This design was run with a modified .lib file in place of the original IHP SG13G2 PDK's. Gate delays, capacitances and power were changed (see the excerpt below), so these are not the results of the original IHP SG13G2. The PDK's .lef, .gds and wire RC files are unchanged.

[src/rtl/bram_stream_reader.sv]
// Streams a contiguous run of BRAM words onto a valid/ready interface. It tracks the
// BRAM's enable-gated 2-cycle read pipeline and holds back reads so the output FIFO never overflows.
module bram_stream_reader #(
  parameter int RAM_WIDTH    = 32,
  parameter int L2_RAM_DEPTH = 10,
  parameter int FIFO_DEPTH   = 4
) (
  input  logic                    clka,
  input  logic                    rstb,
  input  logic                    start,
  input  logic [L2_RAM_DEPTH-1:0] base_addr,
  input  logic [L2_RAM_DEPTH:0]   length,
  output logic                    busy,
  output logic                    done,
  output logic                    bram_enb,
  output logic [L2_RAM_DEPTH-1:0] bram_addrb,
  input  logic [RAM_WIDTH-1:0]    bram_doutb,
  output logic [RAM_WIDTH-1:0]    m_data,
  output logic                    m_valid,
  output logic                    m_last,
  input  logic                    m_ready,
  output logic [1:0]              dbg_state
);

  localparam int AW = L2_RAM_DEPTH;
  localparam int LW = L2_RAM_DEPTH + 1;
  localparam int PW = $clog2(FIFO_DEPTH);
  localparam int CW = PW + 1;

  typedef enum logic [1:0] {
    S_IDLE  = 2'd0,
    S_ISSUE = 2'd1,
    S_DRAIN = 2'd2
  } state_t;

  state_t          state_q, state_d;
  logic [LW-1:0]   len_q, issued_q;
  logic [AW-1:0]   addr_q;
  logic            v1_q, v2_q, l1_q, l2_q, enb_q;
  logic            done_q, done_d;
  logic            issue, last_issue, credit_ok, push, pop, accept;
  logic [CW:0]     credit_need;

  logic [RAM_WIDTH-1:0] fifo_data [FIFO_DEPTH];
  logic                 fifo_last [FIFO_DEPTH];
  logic [PW-1:0]        wr_ptr, rd_ptr;
  logic [CW-1:0]        count_q;

  // Stream handshake: a word transfers in any cycle where m_valid and m_ready are both high;
  // m_data and m_last stay stable while m_valid is high and m_ready is low.
  assign m_valid = (count_q != '0);
  assign m_data  = m_valid ? fifo_data[rd_ptr] : '0;
  assign m_last  = m_valid & fifo_last[rd_ptr];
  assign pop     = m_valid & m_ready;

  // Occupancy is counted before this cycle's pop so the bound holds whatever m_ready does.
  assign credit_need = {1'b0, count_q} + {{CW{1'b0}}, v1_q} + {{CW{1'b0}}, v2_q}
                     + (CW+1)'(1);
  assign credit_ok   = (credit_need <= (CW+1)'(FIFO_DEPTH));
  assign last_issue  = ((issued_q + LW'(1)) == len_q);
  assign accept      = (state_q == S_IDLE) && start && (length != '0);

  assign bram_enb   = (state_q != S_IDLE) | v1_q | v2_q;
  assign bram_addrb = addr_q;
  assign push       = v2_q & enb_q;
  assign busy       = (state_q != S_IDLE);
  assign done       = done_q;
  assign dbg_state  = state_q;

  always_comb begin
    state_d = state_q;
    issue   = 1'b0;
    done_d  = 1'b0;
    case (state_q)
      S_IDLE: begin
        if (start) begin
          if (length != '0) state_d = S_ISSUE;
          else              done_d  = 1'b1;
        end
      end
      S_ISSUE: begin
        if (credit_ok) begin
          issue = 1'b1;
          if (last_issue) state_d = S_DRAIN;
        end
      end
      S_DRAIN: begin
        if (pop && fifo_last[rd_ptr]) begin
          state_d = S_IDLE;
          done_d  = 1'b1;
        end
      end
      default: state_d = S_IDLE;
    endcase
  end

  always_ff @(posedge clka) begin
    if (rstb) begin
      state_q  <= S_IDLE;
      done_q   <= 1'b0;
      len_q    <= '0;
      issued_q <= '0;
      addr_q   <= '0;
      v1_q     <= 1'b0;
      v2_q     <= 1'b0;
      l1_q     <= 1'b0;
      l2_q     <= 1'b0;
      enb_q    <= 1'b0;
      wr_ptr   <= '0;
      rd_ptr   <= '0;
      count_q  <= '0;
    end else begin
      state_q <= state_d;
      done_q  <= done_d;
      enb_q   <= bram_enb;
      if (accept) begin
        len_q    <= length;
        addr_q   <= base_addr;
        issued_q <= '0;
      end else if (issue) begin
        addr_q   <= addr_q + AW'(1);
        issued_q <= issued_q + LW'(1);
      end
      // Valid tags move only when enb advances the BRAM registers.
      if (bram_enb) begin
        v1_q <= issue;
        l1_q <= issue & last_issue;
        v2_q <= v1_q;
        l2_q <= l1_q;
      end
      if (push) wr_ptr <= wr_ptr + PW'(1);
      if (pop)  rd_ptr <= rd_ptr + PW'(1);
      case ({push, pop})
        2'b10:   count_q <= count_q + CW'(1);
        2'b01:   count_q <= count_q - CW'(1);
        default: count_q <= count_q;
      endcase
    end
  end

  always_ff @(posedge clka) begin
    if (push) begin
      fifo_data[wr_ptr] <= bram_doutb;
      fifo_last[wr_ptr] <= l2_q;
    end
  end

endmodule

[config.mk]
export PLATFORM = ihp-sg13g2
export DESIGN_NAME = bram_stream_reader
export DESIGN_NICKNAME = d
export VERILOG_FILES = /design/src/rtl/bram_stream_reader.sv
export SDC_FILE = /design/constraint.sdc
export NUM_CORES = 1
export LEC_CHECK = 0
export ABC_AREA = 1
export BUFFER_PORTS_ARGS = -buffer_cell sg13g2_buf_2
export CAP_MARGIN = 20
export CORE_MARGIN = 20
export CORE_UTILIZATION = 50
export DETAILED_ROUTE_END_ITERATION = 7
export LIB_FILES = /design/modified/sg13g2_stdcell_typ_1p20V_25C.lib
export PLACE_DENSITY_LB_ADDON = 0.2
export RECOVER_POWER = 50
export SLEW_MARGIN = 20
export SYNTH_ARGS = -nofsm -noshare
export SYNTH_HDL_FRONTEND = slang
export SYNTH_SLANG_ARGS = --single-unit
[constraint.sdc]
create_clock -name clka -period 1.4 [get_ports clka]
set_input_delay 0 -clock clka [delete_from_list [all_inputs] [get_ports clka]]
set_output_delay 0 -clock clka [all_outputs]
set_load 0.005 [all_outputs]
[ihp-sg13g2_excerpts/config.mk]
# Some lines of ihp-sg13g2/config.mk
# The design's config.mk overrides what is set with ?=.
export DONT_USE_CELLS += \
sg13g2_lgcp_1 \
sg13g2_sighold \
sg13g2_slgcp_1 \
sg13g2_dfrbp_2
export IO_PLACER_V ?= Metal2
export IO_PLACER_H ?= Metal3
export MIN_ROUTING_LAYER    ?= Metal2
export MAX_ROUTING_LAYER    ?= Metal5
[ihp-sg13g2_excerpts/tech.lef]
# Some lines of ihp-sg13g2/lef/sg13g2_tech.lef
LAYER Metal2
  TYPE ROUTING ;
  DIRECTION VERTICAL ;
  PITCH 0.48 ;
  WIDTH 0.20 ;
END Metal2
LAYER Metal3
  TYPE ROUTING ;
  DIRECTION HORIZONTAL ;
  PITCH 0.42 ;
  WIDTH 0.20 ;
END Metal3
LAYER Metal4
  TYPE ROUTING ;
  DIRECTION VERTICAL ;
  PITCH 0.48 ;
  WIDTH 0.20 ;
END Metal4
LAYER Metal5
  TYPE ROUTING ;
  DIRECTION HORIZONTAL ;
  PITCH 0.42 ;
  WIDTH 0.20 ;
END Metal5
# Some lines of ihp-sg13g2/lef/sg13g2_stdcell.lef
SITE CoreSite
  CLASS CORE ;
  SIZE 0.48 BY 3.78 ;
END CoreSite
[ihp-sg13g2_excerpts/setRC.tcl]
# Some lines of ihp-sg13g2/setRC.tcl
# kohm/um and pF/um, for estimates until the routed wires are extracted.
set_layer_rc -layer Metal2 -resistance 2.53519E-03 -capacitance 1.69121E-04
set_layer_rc -layer Metal3 -resistance 1.54329E-03 -capacitance 1.82832E-04
set_layer_rc -layer Metal4 -resistance 6.31424E-04 -capacitance 1.66454E-04
set_layer_rc -layer Metal5 -resistance 6.84051E-04 -capacitance 8.57431E-05
set_wire_rc -signal -resistance 2.07259E-03 -capacitance 1.73072E-04
set_wire_rc -clock -resistance 2.48603E-03 -capacitance 1.44812E-04
[ihp-sg13g2_excerpts/modified/cells.lib]
/* modified .lib (not the original values) */
/* An excerpt, not the whole library; the values are the modified ones that the flow read. Cells:
   for some kinds of gate, the type with the most instances after synthesis of run 1. It also covers
   part of the worst setup path after layout of run 1. Some of that path's arcs have their delay
   table, with only the index points near the path's slews and loads. The other tables are samples,
   cut to their first index points. Everything else is left out. */
/* /design/modified/sg13g2_stdcell_typ_1p20V_25C.lib (modified) */
library (sg13g2_stdcell_typ_1p20V_25C) {
  delay_model : table_lookup;
  capacitive_load_unit (1,pf);
  leakage_power_unit : "1pW";
  time_unit : "1ns";
  voltage_unit : "1V";
  nom_voltage : 1.2;
  power_lut_template (POWER_7x7ds1) {
    variable_1 : input_transition_time;
    variable_2 : total_output_net_capacitance;
  }
  lu_table_template (TIMING_DELAY_7x7ds1) {
    variable_1 : input_net_transition;
    variable_2 : total_output_net_capacitance;
  }
  power_lut_template (passive_POWER_7x1ds1) {
    variable_1 : input_transition_time;
  }
  cell (sg13g2_a21oi_1) {
    area : 9.072;
    cell_leakage_power : 296.495;
    pin (Y) {
      direction : "output";
      function : "!((A1*A2)+B1)";
      timing () {
        related_pin : "A1";
        timing_sense : negative_unate;
        timing_type : combinational;
        cell_rise (TIMING_DELAY_7x7ds1) {
          index_1 ("0.0186, 0.0966, 0.174");
          index_2 ("0.001, 0.0234, 0.039");
          values ( \
            "0.0576995, 0.219805, 0.330545", \
            "0.0893568, 0.259729, 0.370991", \
            "0.106686, 0.293296, 0.405974" \
          );
        }
      }
      internal_power () {
        related_pin : "B1";
        rise_power (POWER_7x7ds1) {
          index_1 ("0.0186, 0.0966, 0.174");
          index_2 ("0.001, 0.0234, 0.039");
          values ( \
            "0.00337331, 0.00404636, 0.00398427", \
            "0.0032839, 0.00367202, 0.00374426", \
            "0.00351554, 0.00355687, 0.00364637" \
          );
        }
      }
    }
    pin (A1) {
      direction : "input";
      capacitance : 0.00265225;
    }
    pin (A2) {
      direction : "input";
      capacitance : 0.00268355;
    }
    pin (B1) {
      direction : "input";
      capacitance : 0.0025329;
    }
  }
  cell (sg13g2_buf_1) {
    area : 7.2576;
    cell_leakage_power : 238.285;
    pin (X) {
      direction : "output";
      function : "A";
    }
    pin (A) {
      direction : "input";
      capacitance : 0.00169754;
    }
  }
  cell (sg13g2_buf_2) {
    area : 9.072;
    pin (X) {
      direction : "output";
      function : "A";
      timing () {
        related_pin : "A";
        timing_sense : positive_unate;
        timing_type : combinational;
        cell_fall (TIMING_DELAY_7x7ds1) {
          index_1 ("0.0186, 0.0966, 0.174");
          index_2 ("0.001, 0.0468");
          values ( \
            "0.0647106, 0.129922", \
            "0.103168, 0.169758", \
            "0.128453, 0.197061" \
          );
        }
      }
    }
    pin (A) {
      direction : "input";
      capacitance : 0.00196444;
    }
  }
  cell (sg13g2_dfrbpq_1) {
    area : 48.9888;
    cell_leakage_power : 801.51;
    pin (Q) {
      direction : "output";
      function : "IQ";
      timing () {
        related_pin : "CLK";
        timing_sense : non_unate;
        timing_type : rising_edge;
        cell_rise (TIMING_DELAY_7x7ds1) {
          index_1 ("0.0186, 0.0966");
          index_2 ("0.001, 0.0234");
          values ( \
            "0.175069, 0.248143", \
            "0.217149, 0.290866" \
          );
        }
      }
    }
    pin (CLK) {
      direction : "input";
      capacitance : 0.00240962;
      internal_power () {
        rise_power (passive_POWER_7x1ds1) {
          index_1 ("0.0186, 0.0966");
          values ( \
            "0.0213203, 0.0205748" \
          );
        }
      }
    }
    pin (D) {
      direction : "input";
      capacitance : 0.00123507;
    }
    pin (RESET_B) {
      direction : "input";
      capacitance : 0.00442539;
    }
    ff (IQ,IQN) {
      clear : "RESET_B'";
      clocked_on : "CLK";
      next_state : "D";
    }
  }
  cell (sg13g2_inv_1) {
    area : 5.4432;
    cell_leakage_power : 119.076;
    pin (Y) {
      direction : "output";
      function : "!(A)";
      timing () {
        related_pin : "A";
        timing_sense : negative_unate;
        timing_type : combinational;
        cell_rise (TIMING_DELAY_7x7ds1) {
          index_1 ("0.0186, 0.0966");
          index_2 ("0.001, 0.0234");
          values ( \
            "0.0189195, 0.0781051", \
            "0.0366467, 0.117189" \
          );
        }
      }
    }
    pin (A) {
      direction : "input";
      capacitance : 0.00197854;
    }
  }
  cell (sg13g2_nand2_1) {
    area : 7.2576;
    cell_leakage_power : 114.556;
    pin (Y) {
      direction : "output";
      function : "!(A*B)";
    }
    pin (A) {
      direction : "input";
      capacitance : 0.00210673;
    }
    pin (B) {
      direction : "input";
      capacitance : 0.00217403;
    }
  }
  cell (sg13g2_nand3_1) {
    area : 9.072;
    pin (Y) {
      direction : "output";
      function : "!(A*B*C)";
      timing () {
        related_pin : "A";
        timing_sense : negative_unate;
        timing_type : combinational;
        cell_fall (TIMING_DELAY_7x7ds1) {
          index_1 ("0.0966, 0.174");
          index_2 ("0.001, 0.0234");
          values ( \
            "0.0798337, 0.249643", \
            "0.0984782, 0.290178" \
          );
        }
      }
    }
    pin (A) {
      direction : "input";
      capacitance : 0.00210223;
    }
    pin (B) {
      direction : "input";
      capacitance : 0.00219693;
    }
    pin (C) {
      direction : "input";
      capacitance : 0.00217479;
    }
  }
  cell (sg13g2_nor2_1) {
    area : 7.2576;
    cell_leakage_power : 138.482;
    pin (Y) {
      direction : "output";
      function : "!(A+B)";
      internal_power () {
        related_pin : "B";
        rise_power (POWER_7x7ds1) {
          index_1 ("0.0186, 0.0966");
          index_2 ("0.001, 0.0234");
          values ( \
            "0.00246908, 0.0029309", \
            "0.00237688, 0.00265092" \
          );
        }
      }
    }
    pin (A) {
      direction : "input";
      capacitance : 0.00197644;
    }
    pin (B) {
      direction : "input";
      capacitance : 0.00189739;
    }
  }
  cell (sg13g2_nor2_2) {
    area : 10.8864;
    pin (Y) {
      direction : "output";
      function : "!(A+B)";
      timing () {
        related_pin : "B";
        timing_sense : negative_unate;
        timing_type : combinational;
        cell_rise (TIMING_DELAY_7x7ds1) {
          index_1 ("0.0186, 0.0966, 0.174");
          index_2 ("0.001, 0.0234, 0.039");
          values ( \
            "0.0298185, 0.0953445, 0.139176", \
            "0.0495215, 0.127912, 0.172728", \
            "0.0596602, 0.155148, 0.203928" \
          );
        }
      }
    }
    pin (A) {
      direction : "input";
      capacitance : 0.00377216;
    }
    pin (B) {
      direction : "input";
      capacitance : 0.00364281;
    }
  }
  cell (sg13g2_o21ai_1) {
    area : 9.072;
    cell_leakage_power : 225.419;
    pin (Y) {
      direction : "output";
      function : "!((A1+A2)*B1)";
      timing () {
        related_pin : "A1";
        timing_sense : negative_unate;
        timing_type : combinational;
        cell_rise (TIMING_DELAY_7x7ds1) {
          index_1 ("0.0186, 0.0966");
          index_2 ("0.001, 0.0234, 0.039");
          values ( \
            "0.0574837, 0.192319, 0.284646", \
            "0.0819995, 0.220188, 0.312758" \
          );
        }
      }
    }
    pin (A1) {
      direction : "input";
      capacitance : 0.00225894;
    }
    pin (A2) {
      direction : "input";
      capacitance : 0.0022382;
    }
    pin (B1) {
      direction : "input";
      capacitance : 0.00215045;
    }
  }
  cell (sg13g2_tiehi) {
    area : 7.2576;
    cell_leakage_power : 128.326;
    pin (L_HI) {
      direction : "output";
      function : "1";
    }
  }
  cell (sg13g2_xnor2_1) {
    area : 14.5152;
    cell_leakage_power : 255.145;
    pin (Y) {
      direction : "output";
      function : "!(A^B)";
      timing () {
        related_pin : "A";
        timing_sense : non_unate;
        timing_type : combinational;
        cell_rise (TIMING_DELAY_7x7ds1) {
          index_1 ("0.0186, 0.0966");
          index_2 ("0.001, 0.0234, 0.039");
          values ( \
            "0.0576599, 0.1976, 0.292928", \
            "0.0868541, 0.231698, 0.327412" \
          );
        }
      }
    }
    pin (A) {
      direction : "input";
      capacitance : 0.00365416;
    }
    pin (B) {
      direction : "input";
      capacitance : 0.0033074;
    }
  }
}
# results with the modified .lib
# Word level (Yosys, flattened, before mapping)
# Memory sizes are Yosys's and may differ from the RTL's. A register that Yosys moved wholly into a read port is not among the register bits.
# Cells that the tools add are included.
[classes]
eq_ne = 10
muxes = 22
reduce_logical = 11
n_lt_le_gt_ge = 1
add_sub_neg = 9
bitwise = 6
[op_table]
columns = ["cell", "n"]
rows = [
  ["two-way mux 32 bit", 1],
  ["two-way mux 10 bit", 2],
  ["two-way mux 2 bit", 9],
  ["adder 11 x 1 -> 11 bit (second input constant)", 1],
  ["equality test 11 bit", 1],
  ["nonzero test 11 bit", 1],
  ["adder 10 x 1 -> 10 bit (second input constant)", 1],
  ["!= test 2 bit (second input constant)", 4],
  ["two-way mux 1 bit", 7],
  ["one-hot mux 2 bit (3 select lines)", 1],
  ["one-hot mux 3 bit (2 select lines)", 1],
  ["nonzero test 2 bit", 3],
  ["AND reduction 5 bit", 1],
  ["adder 2 x 1 -> 2 bit (second input constant)", 2],
  ["adder 3 x 1 -> 4 bit", 1],
  ["adder 4 x 1 -> 4 bit", 1],
  ["adder 4 x 1 -> 4 bit (second input constant)", 1],
  ["AND 1 bit", 4],
  ["equality test 2 x 1 -> 1 bit (second input constant)", 2],
  ["equality test 2 bit (second input constant)", 2],
  ["less-or-equal comparator 4 x 3 -> 1 bit (second input constant)", 1],
  ["adder 3 x 1 -> 3 bit (second input constant)", 1],
  ["logical AND 1 bit", 3],
  ["nonzero test 3 bit", 1],
  ["6 further kinds", 7],
]
[totals]
reg_bits = 47
mem_count = 2
in_bits = 57
word_cells = 74
ram_bits = 132
output_inout_bits = 49
[mem_list]
columns = ["name", "depth", "word_bits", "read_ports", "rd_ports_with_merged_regs", "write_ports", "line_no", "rtl"]
rows = [
  ["fifo_data", 4, 32, 1, 1, 1, "44", "logic [RAM_WIDTH-1:0] fifo_data [FIFO_DEPTH];"],
  ["fifo_last", 4, 1, 1, 1, 1, "45", "logic fifo_last [FIFO_DEPTH];"],
]

# Depth between registers and ports, before layout
# Gate-level depths: netlist of run 1.
[logic_depth]
ltp_word = 8
mapped_depth = 15
ltp_nobuf = 13

# Worst setup path after synthesis of run 1
# Ideal clock, no wire load.
[synth_path]
path_type = "register -> register"
from = "reg issued_q[0]"
to = "reg state_q[1] (netlist: dbg_state[1])"
t_arrival_ns = 1.119
slack_ns = 0.150
stages_incl_launch_ff = 15
t_required_ns = 1.269
period_less_slack_ns = 1.250
setup_time_ns = 0.131
path_buffers = 2
path_cell_list = "dfrbpq_1 buf_8 nand2_2 nor4_2 nand3_1 buf_4 nor4_2 nor2_2 inv_2 nor2_1 nor2_1 nand2_2 nor3_2 nor2b_2 nor2b_2"
[synth_between]
elab_chain_cells = 4
[synth_lines]
columns = ["element", "line_no", "rtl"]
rows = [
  ["start: declaration", "37", "logic [LW-1:0] len_q, issued_q;"],
  ["start signal: assignment", "122", "issued_q <= issued_q + LW'(1);"],
  ["adder 11 x 1 -> 11 bit", "60", "assign last_issue = ((issued_q + LW'(1)) == len_q);"],
  ["equality test 11 bit", "60", ""],
  ["!= test 2 bit (no line)", "--", ""],
  ["AND reduction 5 bit (no line)", "--", ""],
  ["end signal: assignment", "113", "state_q <= state_d;"],
  ["end: declaration", "36", "state_t state_q, state_d;"],
]
# No other way between the ends.
# A chain may end at the register's enable or synchronous reset.

# Worst setup path in the final report of run 1
[layout_path]
from = "reg issued_q[0]"
to = "reg l1_q"
[layout_between]
elab_chain_cells = 3
[layout_lines]
columns = ["element", "line_no", "rtl"]
rows = [
  ["adder 11 x 1 -> 11 bit", "60", ""],
  ["equality test 11 bit", "60", ""],
  ["AND 1 bit", "127", "l1_q <= issue & last_issue;"],
  ["end signal: assignment", "127", ""],
  ["end: declaration", "39", "logic v1_q, v2_q, l1_q, l2_q, enb_q;"],
]
# No other way between the ends.

# Cells and area after synthesis of run 1, for the excerpt's cell types
[synth_cells_by_type]
columns = ["cell_type", "n", "area_um2"]
rows = [
  ["nor2_1", 288, 2090.2],
  ["dfrbpq_1", 181, 8867.0],
  ["a21oi_1", 167, 1515.0],
  ["inv_1", 123, 669.5],
  ["o21ai_1", 96, 870.9],
  ["buf_1", 67, 486.3],
  ["nand2_1", 53, 384.7],
  ["xnor2_1", 13, 188.7],
  ["nor2_2", 7, 76.2],
  ["buf_2", 4, 36.3],
  ["nand3_1", 3, 27.2],
  ["tiehi", 1, 7.3],
  ["types not in the excerpt (15)", 105, 1119.3],
  ["total", 1108, 16338.5],
]

# Worst setup path after layout of run 1, arc by arc
# Extracted parasitics: loads include the wires, and delays are computed at the effective capacitance, not at the whole load.
[layout_path_start]
path_type = "register -> register"
launch_clk_at_ns = 0.3565
[layout_arcs]
columns = ["cell_type", "pins", "edge_in_out", "input_wire_delay_ns", "in_slew_ns", "fanout", "output_load_pF", "arc_delay_ns"]
rows = [
  ["dfrbpq_1", "CLK->Q", "rise->rise", 0.0000, 0.0298, 2, 0.0092, 0.2080],
  ["nand2_2", "B->Y", "rise->fall", 0.0000, 0.0528, 2, 0.0098, 0.0740],
  ["nor4_2", "C->Y", "fall->rise", 0.0001, 0.0501, 2, 0.0072, 0.1331],
  ["nand3_1", "A->Y", "rise->fall", 0.0001, 0.1174, 1, 0.0024, 0.0960],
  ["buf_2", "A->X", "fall->fall", 0.0000, 0.0717, 5, 0.0183, 0.1158],
  ["nor3_2", "B->Y", "fall->rise", 0.0003, 0.0435, 4, 0.0212, 0.1569],
  ["nor2_2", "B->Y", "rise->fall", 0.0003, 0.1572, 2, 0.0098, 0.0675],
  ["nor2_2", "B->Y", "fall->rise", 0.0001, 0.0448, 3, 0.0145, 0.0784],
  ["nor2_2", "B->Y", "rise->fall", 0.0002, 0.0750, 1, 0.0049, 0.0391],
  ["nor3_2", "C->Y", "fall->rise", 0.0000, 0.0242, 1, 0.0052, 0.0644],
  ["nand2_2", "A->Y", "rise->fall", 0.0000, 0.0684, 1, 0.0051, 0.0589],
  ["nor3_2", "B->Y", "fall->rise", 0.0000, 0.0416, 2, 0.0109, 0.1119],
  ["nor2b_2", "A->Y", "rise->fall", 0.0001, 0.0979, 1, 0.0066, 0.0476],
  ["nor2b_2", "A->Y", "fall->rise", 0.0001, 0.0306, 1, 0.0019, 0.0351],
]
[layout_path_end]
t_arrival_ns = 1.6446
t_required_ns = 1.6229
slack_ns = -0.0217

# results with the modified .lib
==> results_dict.tcl, run 1 <==
set metrics [dict create \
    status "complete, but fails checks" \
    violations "max-fanout violations, negative setup slack" \
    min_to "fifo_data[3][1]$_DFFE_PP_" \
    cp_max_fo 5 \
    start_util 0.510 \
    setup_violations 3 \
    rows 47 \
    synthToLayoutAreaGrowth_pct 33.7 \
    switchingPower_w 0.00322 \
    slew_headroom 0.868 \
    power.total_w 0.0262 \
    p_seq_frac 0.557 \
    die_h_um 221 \
    rsz0062_at_grt "true" \
    rrSetupSlack_ns -0.02 \
    fmax_mhz 703 \
    startpoint_type "register" \
    required_ns 1.62 \
    taps 0 \
    grt_usage 0.0862 \
    peakVddDrop_uv 16800 \
    min_path_cells 4 \
    fin_ws_ns -0.0217 \
    viasPerCell 5.08 \
    grt_max_degree 17 \
    coreArea_um2 32100 \
    synth_seq_cells 181 \
    syn_inst 1108 \
    hold_viol 0 \
    netlist.area_leader.share 0.543 \
    reg2reg_depth 13 \
    netlist_top_cells_area "dfrbpq_1, nor2_1, a21oi_1" \
    rr_endpoint "l1_q$_SDFFE_PP0P_" \
    cts.reportedPaths.clkPinSlew_ns 0.03 \
    clock_power_share 0.294 \
    grt_pass1_wl_mm 50.2 \
    p_comb_frac 0.150 \
    tritoncts "done" \
    fin_nets 1611 \
    vias 7936 \
    dp_hpwl_mm 23.0 \
    io_pins 106 \
    route.detailed.drc 0 \
    fill_cells 1548 \
    clock_latency_ns 0.36 \
    cp-startpoint "issued_q[0]$_SDFFE_PP0P_" \
    hold_path.class "input port to register" \
    powerDensity_nw_per_um2 1200 \
    wl_per_cell_um 19.9 \
    hp-start "bram_doutb[1]" \
    antenna_found_initial 0 \
    fanout_violations 1 \
    place_congestion 0.529 \
    routed_wl_mm 31.1 \
    synth-seq-area-share 0.543 \
    critPathKind "register to register" \
    drive_gt1_frac 0.166 \
    worstMarginPinSlew_ns 0.332 \
    syn-cell-area_um2 16300 \
    endpoint_kind "register" \
    grt_pass1_vias 8320 \
    cp_slowest_stage_delay_ns 0.21 \
    synth_top_area_cell "dfrbpq_1" \
    post-route-min-period_ns 1.42 \
    finClkSkew_ns 0.00693 \
    grt-ovfl-total 0 \
    clockBufferDepth 3 \
    finalCritPeriodShare 1.02 \
    postRouteAntennaNets 0 \
    multi_input_area_um2 6340 \
    ys_types 27 \
    cts_root_buffer "buf_8" \
    die_x_um 221 \
    p_sw_frac 0.123 \
    diodes 0 \
    synth.avg_cell_area_um2 14.7 \
    io_buffer_count 105 \
    numCtsBuffers 49 \
    ys_warn_count 1 \
    power.internal_w 0.0230 \
    drv_slew 0 \
    path_cells "nand2_2 > nor4_2 > nand3_1 > buf_2 > nor3_2 > nor2_2 > nor2_2 > nor2_2 > nor3_2 > nand2_2 > nor3_2 > nor2b_2 > nor2b_2" \
    regArea_um2 8870 \
    maxCapViolCount 0 \
    arrival_ns 1.64 \
    initialDrtViolationCount 298 \
    postLayoutCoreUtil 0.681 \
    first_pass_iters 4 \
    reg2reg_from "issued_q[0]$_SDFFE_PP0P_" \
    dieArea_um2 48700 \
    htreeDepth 5 \
    crit_slowest_cell "dfrbpq_1" \
    cts_sinks 181 \
    cellLeakagePower_nw 1650 \
]
[placed cells by master, fill, tap and decap left out]
cell,netlist,final
nor2b_1,11,10
nand2b_1,1,1
buf_8,1,39
dfrbpq_2,0,3
a21oi_1,167,166
nand2_2,6,9
dfrbpq_1,181,178
a22oi_1,5,5
nand3b_1,1,1
buf_2,4,139
dlygate4sd3_1,0,56
tiehi,1,181
xor2_1,7,7
buf_16,0,16
inv_1,123,121
buf_4,1,14
nor3_1,56,47
o21ai_1,96,96
inv_4,0,1
nor2_1,288,281
nand4_1,2,2
nor2b_2,5,6
inv_2,1,2
buf_1,67,84
a221oi_1,2,2
a21oi_2,0,1
nand2_1,53,50
nand3_1,3,3
nor3_2,4,13
xnor2_1,13,13
nor2_2,7,14
nor4_2,2,2
[synth_stat cells, drive strengths merged]
| cell | count |
|---|---|
| a221oi | 2 |
| nand4 | 2 |
| inv | 124 |
| nand2 | 59 |
| nand3 | 3 |
| nor2 | 295 |
| buf | 73 |
| nor2b | 16 |
| a22oi | 5 |
| nand3b | 1 |
| nand2b | 1 |
| dfrbpq | 181 |
| tiehi | 1 |
| xor2 | 7 |
| xnor2 | 13 |
| o21ai | 96 |
| nor3 | 60 |
| a21oi | 167 |
| nor4 | 2 |
[area by class of cell]
cell class                 count  area share
timing repair buffer         288       0.136
clock buffer                  60      0.0762
tie                          181      0.0601
inverter                     124      0.0313
sequential                   181       0.406
multi-input combinational    729       0.290
[metrics by stage]
step           TNS [ns]  instances  hold WS (ns)  worst slack, ns  area [um2]
2_1_floorplan         0       1288        0.0975            0.150       17600
3_3_place_gp          0       1428         0.172           0.0832       18800
3_5_place_dp          0       1428         0.175           0.0202       18800
4_1_cts         -0.0127       1558         0.182         -0.00692       21600
5_1_grt          -0.383       1563         0.186           -0.133       21800
6_report        -0.0482       1563         0.209          -0.0217       21800
[power by group through the flow]
stage	logic, W	registers (W)	clock network (W)
2_1_floorplan	0.00181	0.0146	0
3_3_place_gp	0.00342	0.0147	0
3_5_place_dp	0.00346	0.0147	0
4_1_cts	0.00370	0.0146	0.00776
5_1_grt	0.00438	0.0146	0.00801
6_report	0.00392	0.0146	0.00769
[worst max-delay path by stage]
stage / slack (ns) / end / cells past startpoint
2_1_floorplan: 0.15 / dbg_state[1]$_SDFFE_PP0P_ / 14
3_3_place_gp: 0.08 / l1_q$_SDFFE_PP0P_ / 13
3_5_place_dp: 0.02 / l1_q$_SDFFE_PP0P_ / 13
4_1_cts: -0.007 / m_data[10] / 7
5_1_grt: -0.13 / dbg_state[0]$_SDFFE_PP0P_ / 13
6_report: -0.02 / l1_q$_SDFFE_PP0P_ / 13
[worst max-delay path, delay by kind of cell, from the launching register on]
family | cells | cell delay [ns]
buffers and inverters | 1 | 0.12
DFF | 1 | 0.21
and+or+nand+nor | 12 | 0.97
[cells by family after synthesis]
family                    synth area share
AOI/OAI and AO/OA                    0.151
DFF                                  0.543
buffers and inverters               0.0757
xor gates and xnor gates            0.0178
other                             0.000444
and+or+nand+nor                      0.212
[registers in the layout, summed over array words and instances, names as in the netlist, named ones only]
signal	flops
count_q	3
fifo_data	128
dbg_state	2
issued_q	11
enb_q	1
l1_q	1
rd_ptr	2
wr_ptr	2
len_q	11
done	1
fifo_last	4
l2_q	1
v1_q	1
v2_q	1
bram_addrb	10
[routing by layer]
layer | up-vias | GRT usage | wire [um]
Metal4 | 2 | 0.000456 | 274
Metal2 | 3463 | 0.218 | 17400
Metal5 | - | 0 | 22
Metal1 | 4412 | - | -
Metal3 | 59 | 0.136 | 13400
[what timing repair did]
action                                  CTS  global route
gates resized for setup                  20            53
endpoints found under the setup margin   34            86
pin swaps                                 9            17
endpoints found under the hold margin   158             0
setup buffers                            14             6
hold buffers                             56             0
Note: power is estimated with default switching activity, not from simulation.
==> run 2: changes to the inputs <==
--- a/config.mk
+++ b/config.mk
@@ -9,7 +9,7 @@
 export BUFFER_PORTS_ARGS = -buffer_cell sg13g2_buf_2
 export CAP_MARGIN = 20
 export CORE_MARGIN = 20
-export CORE_UTILIZATION = 50
+export CORE_UTILIZATION = 40
 export DETAILED_ROUTE_END_ITERATION = 7
 export LIB_FILES = /design/modified/sg13g2_stdcell_typ_1p20V_25C.lib
 export PLACE_DENSITY_LB_ADDON = 0.2
# results with the modified .lib
==> results_dict.tcl, run 2 (synthesis gave the netlist of run 1 again) <==
set metrics [dict create \
    status "complete, but fails checks" \
    violations "max-fanout violations" \
    routed_wl_mm 31.5 \
    cts.reportedPaths.clkPinSlew_ns 0.03 \
    numCtsBuffers 49 \
    cts_sinks 181 \
    cp_slowest_stage_delay_ns 0.21 \
    crit_family "simple AND/OR/NAND/NOR gates" \
    largest-register "fifo_data" \
    rsz0062_at_grt "true" \
    final_cell_mix "nor2_1, tiehi, dfrbpq_1" \
    fin_nets 1625 \
    diodes 0 \
    io_buffer_count 105 \
    viasPerCell 5.03 \
    hold_slack_ns 0.212 \
    postLayoutCoreUtil 0.551 \
    tritoncts "done" \
    dp_hpwl_mm 23.9 \
    critical_path_buf_inv_count 2 \
    worstMarginPinSlew_ns 0.262 \
    finalSetupTns_ns 0 \
    final_area_um2 21800 \
    first_pass_iters 4 \
    dieArea_um2 58600 \
    dp_slack_ns -0.00363 \
    mostFrequentLayoutCell "nor2_1" \
    io_pins 106 \
    initialDrtViolationCount 319 \
    hold_path.class "input port to register" \
    metal2_usage 0.177 \
    arrival_ns 1.62 \
    maxCapViolCount 0 \
    peakVddDrop_uv 19800 \
    die_h_um 242 \
    groute.layer.metal3.usage 0.118 \
    finClkSkew_ns 0.00740 \
    finalCritPeriodShare 0.990 \
    post-route-min-period_ns 1.39 \
    grt-busiest-layer "Metal2" \
    cts_root_buffer "buf_8" \
    cp_max_fo 5 \
    drive_gt1_frac 0.143 \
    cellLeakagePower_nw 2640 \
    largest_reg_flops 128 \
    placed_area_um2 19000 \
    fin_ws_ns 0.0136 \
    antenna_found_initial 0 \
    route.detailed.drc 0 \
    drv_slew 0 \
    top_regs "fifo_data: 128 flops, issued_q: 11 flops, len_q: 11 flops" \
    crit_slowest_cell "dfrbpq_1" \
    setup_violations 0 \
    htreeDepth 5 \
    fill_cells 2255 \
    vias 7927 \
    rows 52 \
    grt_pass1_wl_mm 50.6 \
    critPathKind "register to register" \
    use_metal4 0 \
    fanout_violations 1 \
    start_util 0.412 \
    powerDensity_nw_per_um2 1200 \
    grt_pass1_vias 8262 \
    required_ns 1.63 \
    postRouteAntennaNets 0 \
    path_cells "nand2_2 > nor4_2 > nand3_1 > buf_2 > nor3_2 > nand2_2 > nor2_2 > nor2_2 > buf_2 > nor2b_1 > o21ai_1 > nor3_2 > nor3_1" \
    synthToLayoutAreaGrowth_pct 33.7 \
    fmax_mhz 721 \
    clockBufferDepth 3 \
    endpoint_kind "register" \
    wl_per_cell_um 19.9 \
    grt-ovfl-total 0 \
    clock_latency_ns 0.36 \
    place_congestion 0.531 \
    slew_headroom 0.895 \
    startpoint_type "register" \
    grt_max_degree 17 \
    multi_input_area_um2 6300 \
    coreArea_um2 39600 \
    taps 0 \
    regArea_um2 8870 \
    grt_usage 0.0722 \
    hold_viol 0 \
    die_x_um 242 \
]
[run 2: changes by cell type in the layout (fill, tap and decap cells not counted), moves of 3 or more]
cell and delta:
nor3_1 +3, nor3_2 -3, buf_4 +3, buf_2 -28, buf_1 +41
[run 2: cell type report]
class,count,share of cell area
multi-input cells,729,0.288
repair buffers,302,0.138
clock buffers,60,0.0762
tie cells,181,0.0601
inverters,124,0.0313
flip-flops and latches,181,0.406
[run 2: layer usage]
metal | wire, um | vias to the layer above
Metal3 | 14200 | 97
Metal5 | 0 | -
Metal1 | - | 4433
Metal4 | 429 | 0
Metal2 | 16800 | 3397
[run 2: tightest hold or removal path, cell delays in order]
cell and delay (ns):
dlygate4sd3_1 0.38, buf_2 0.08, nand2_1 0.04, o21ai_1 0.03
[run 2: what timing repair did]
item | in CTS | in global routing
setup buffers | 7 | 9
pin swaps | 5 | 11
endpoints found under the hold margin | 154 | 0
hold buffers | 56 | 0
setup endpoints to repair | 35 | 50
gates cloned | 0 | 0
resized for setup | 15 | 46
[run 2: final timing paths]
kind	startpoint	slack, ns	to	depth (start not counted)
setup / recovery	issued_q[0]$_SDFFE_PP0P_	0.01	dbg_state[0]$_SDFFE_PP0P_	13
hold / removal	bram_doutb[17]	0.21	fifo_data[3][17]$_DFFE_PP_	4
setup reg to reg	issued_q[0]$_SDFFE_PP0P_	0.01	dbg_state[0]$_SDFFE_PP0P_	13
hold reg to reg	fifo_data[3][13]$_DFFE_PP_	0.30	fifo_data[3][13]$_DFFE_PP_	2
[run 2: stage by stage]
step | instances | power (W)
after CTS | 1568 | 0.0262
after global placement | 1445 | 0.0182
after floorplan | 1288 | 0.0164
final | 1577 | 0.0263
after detailed placement | 1445 | 0.0183
after global routing | 1577 | 0.0271
[run 2: power breakdown]
part / switching, W / internal [W] / total (W)
clock: 0.00146 / 0.00626 / 0.00772
sequential: 0.000184 / 0.0144 / 0.0146
combinational: 0.00161 / 0.00238 / 0.00400
total: 0.00325 / 0.0230 / 0.0263
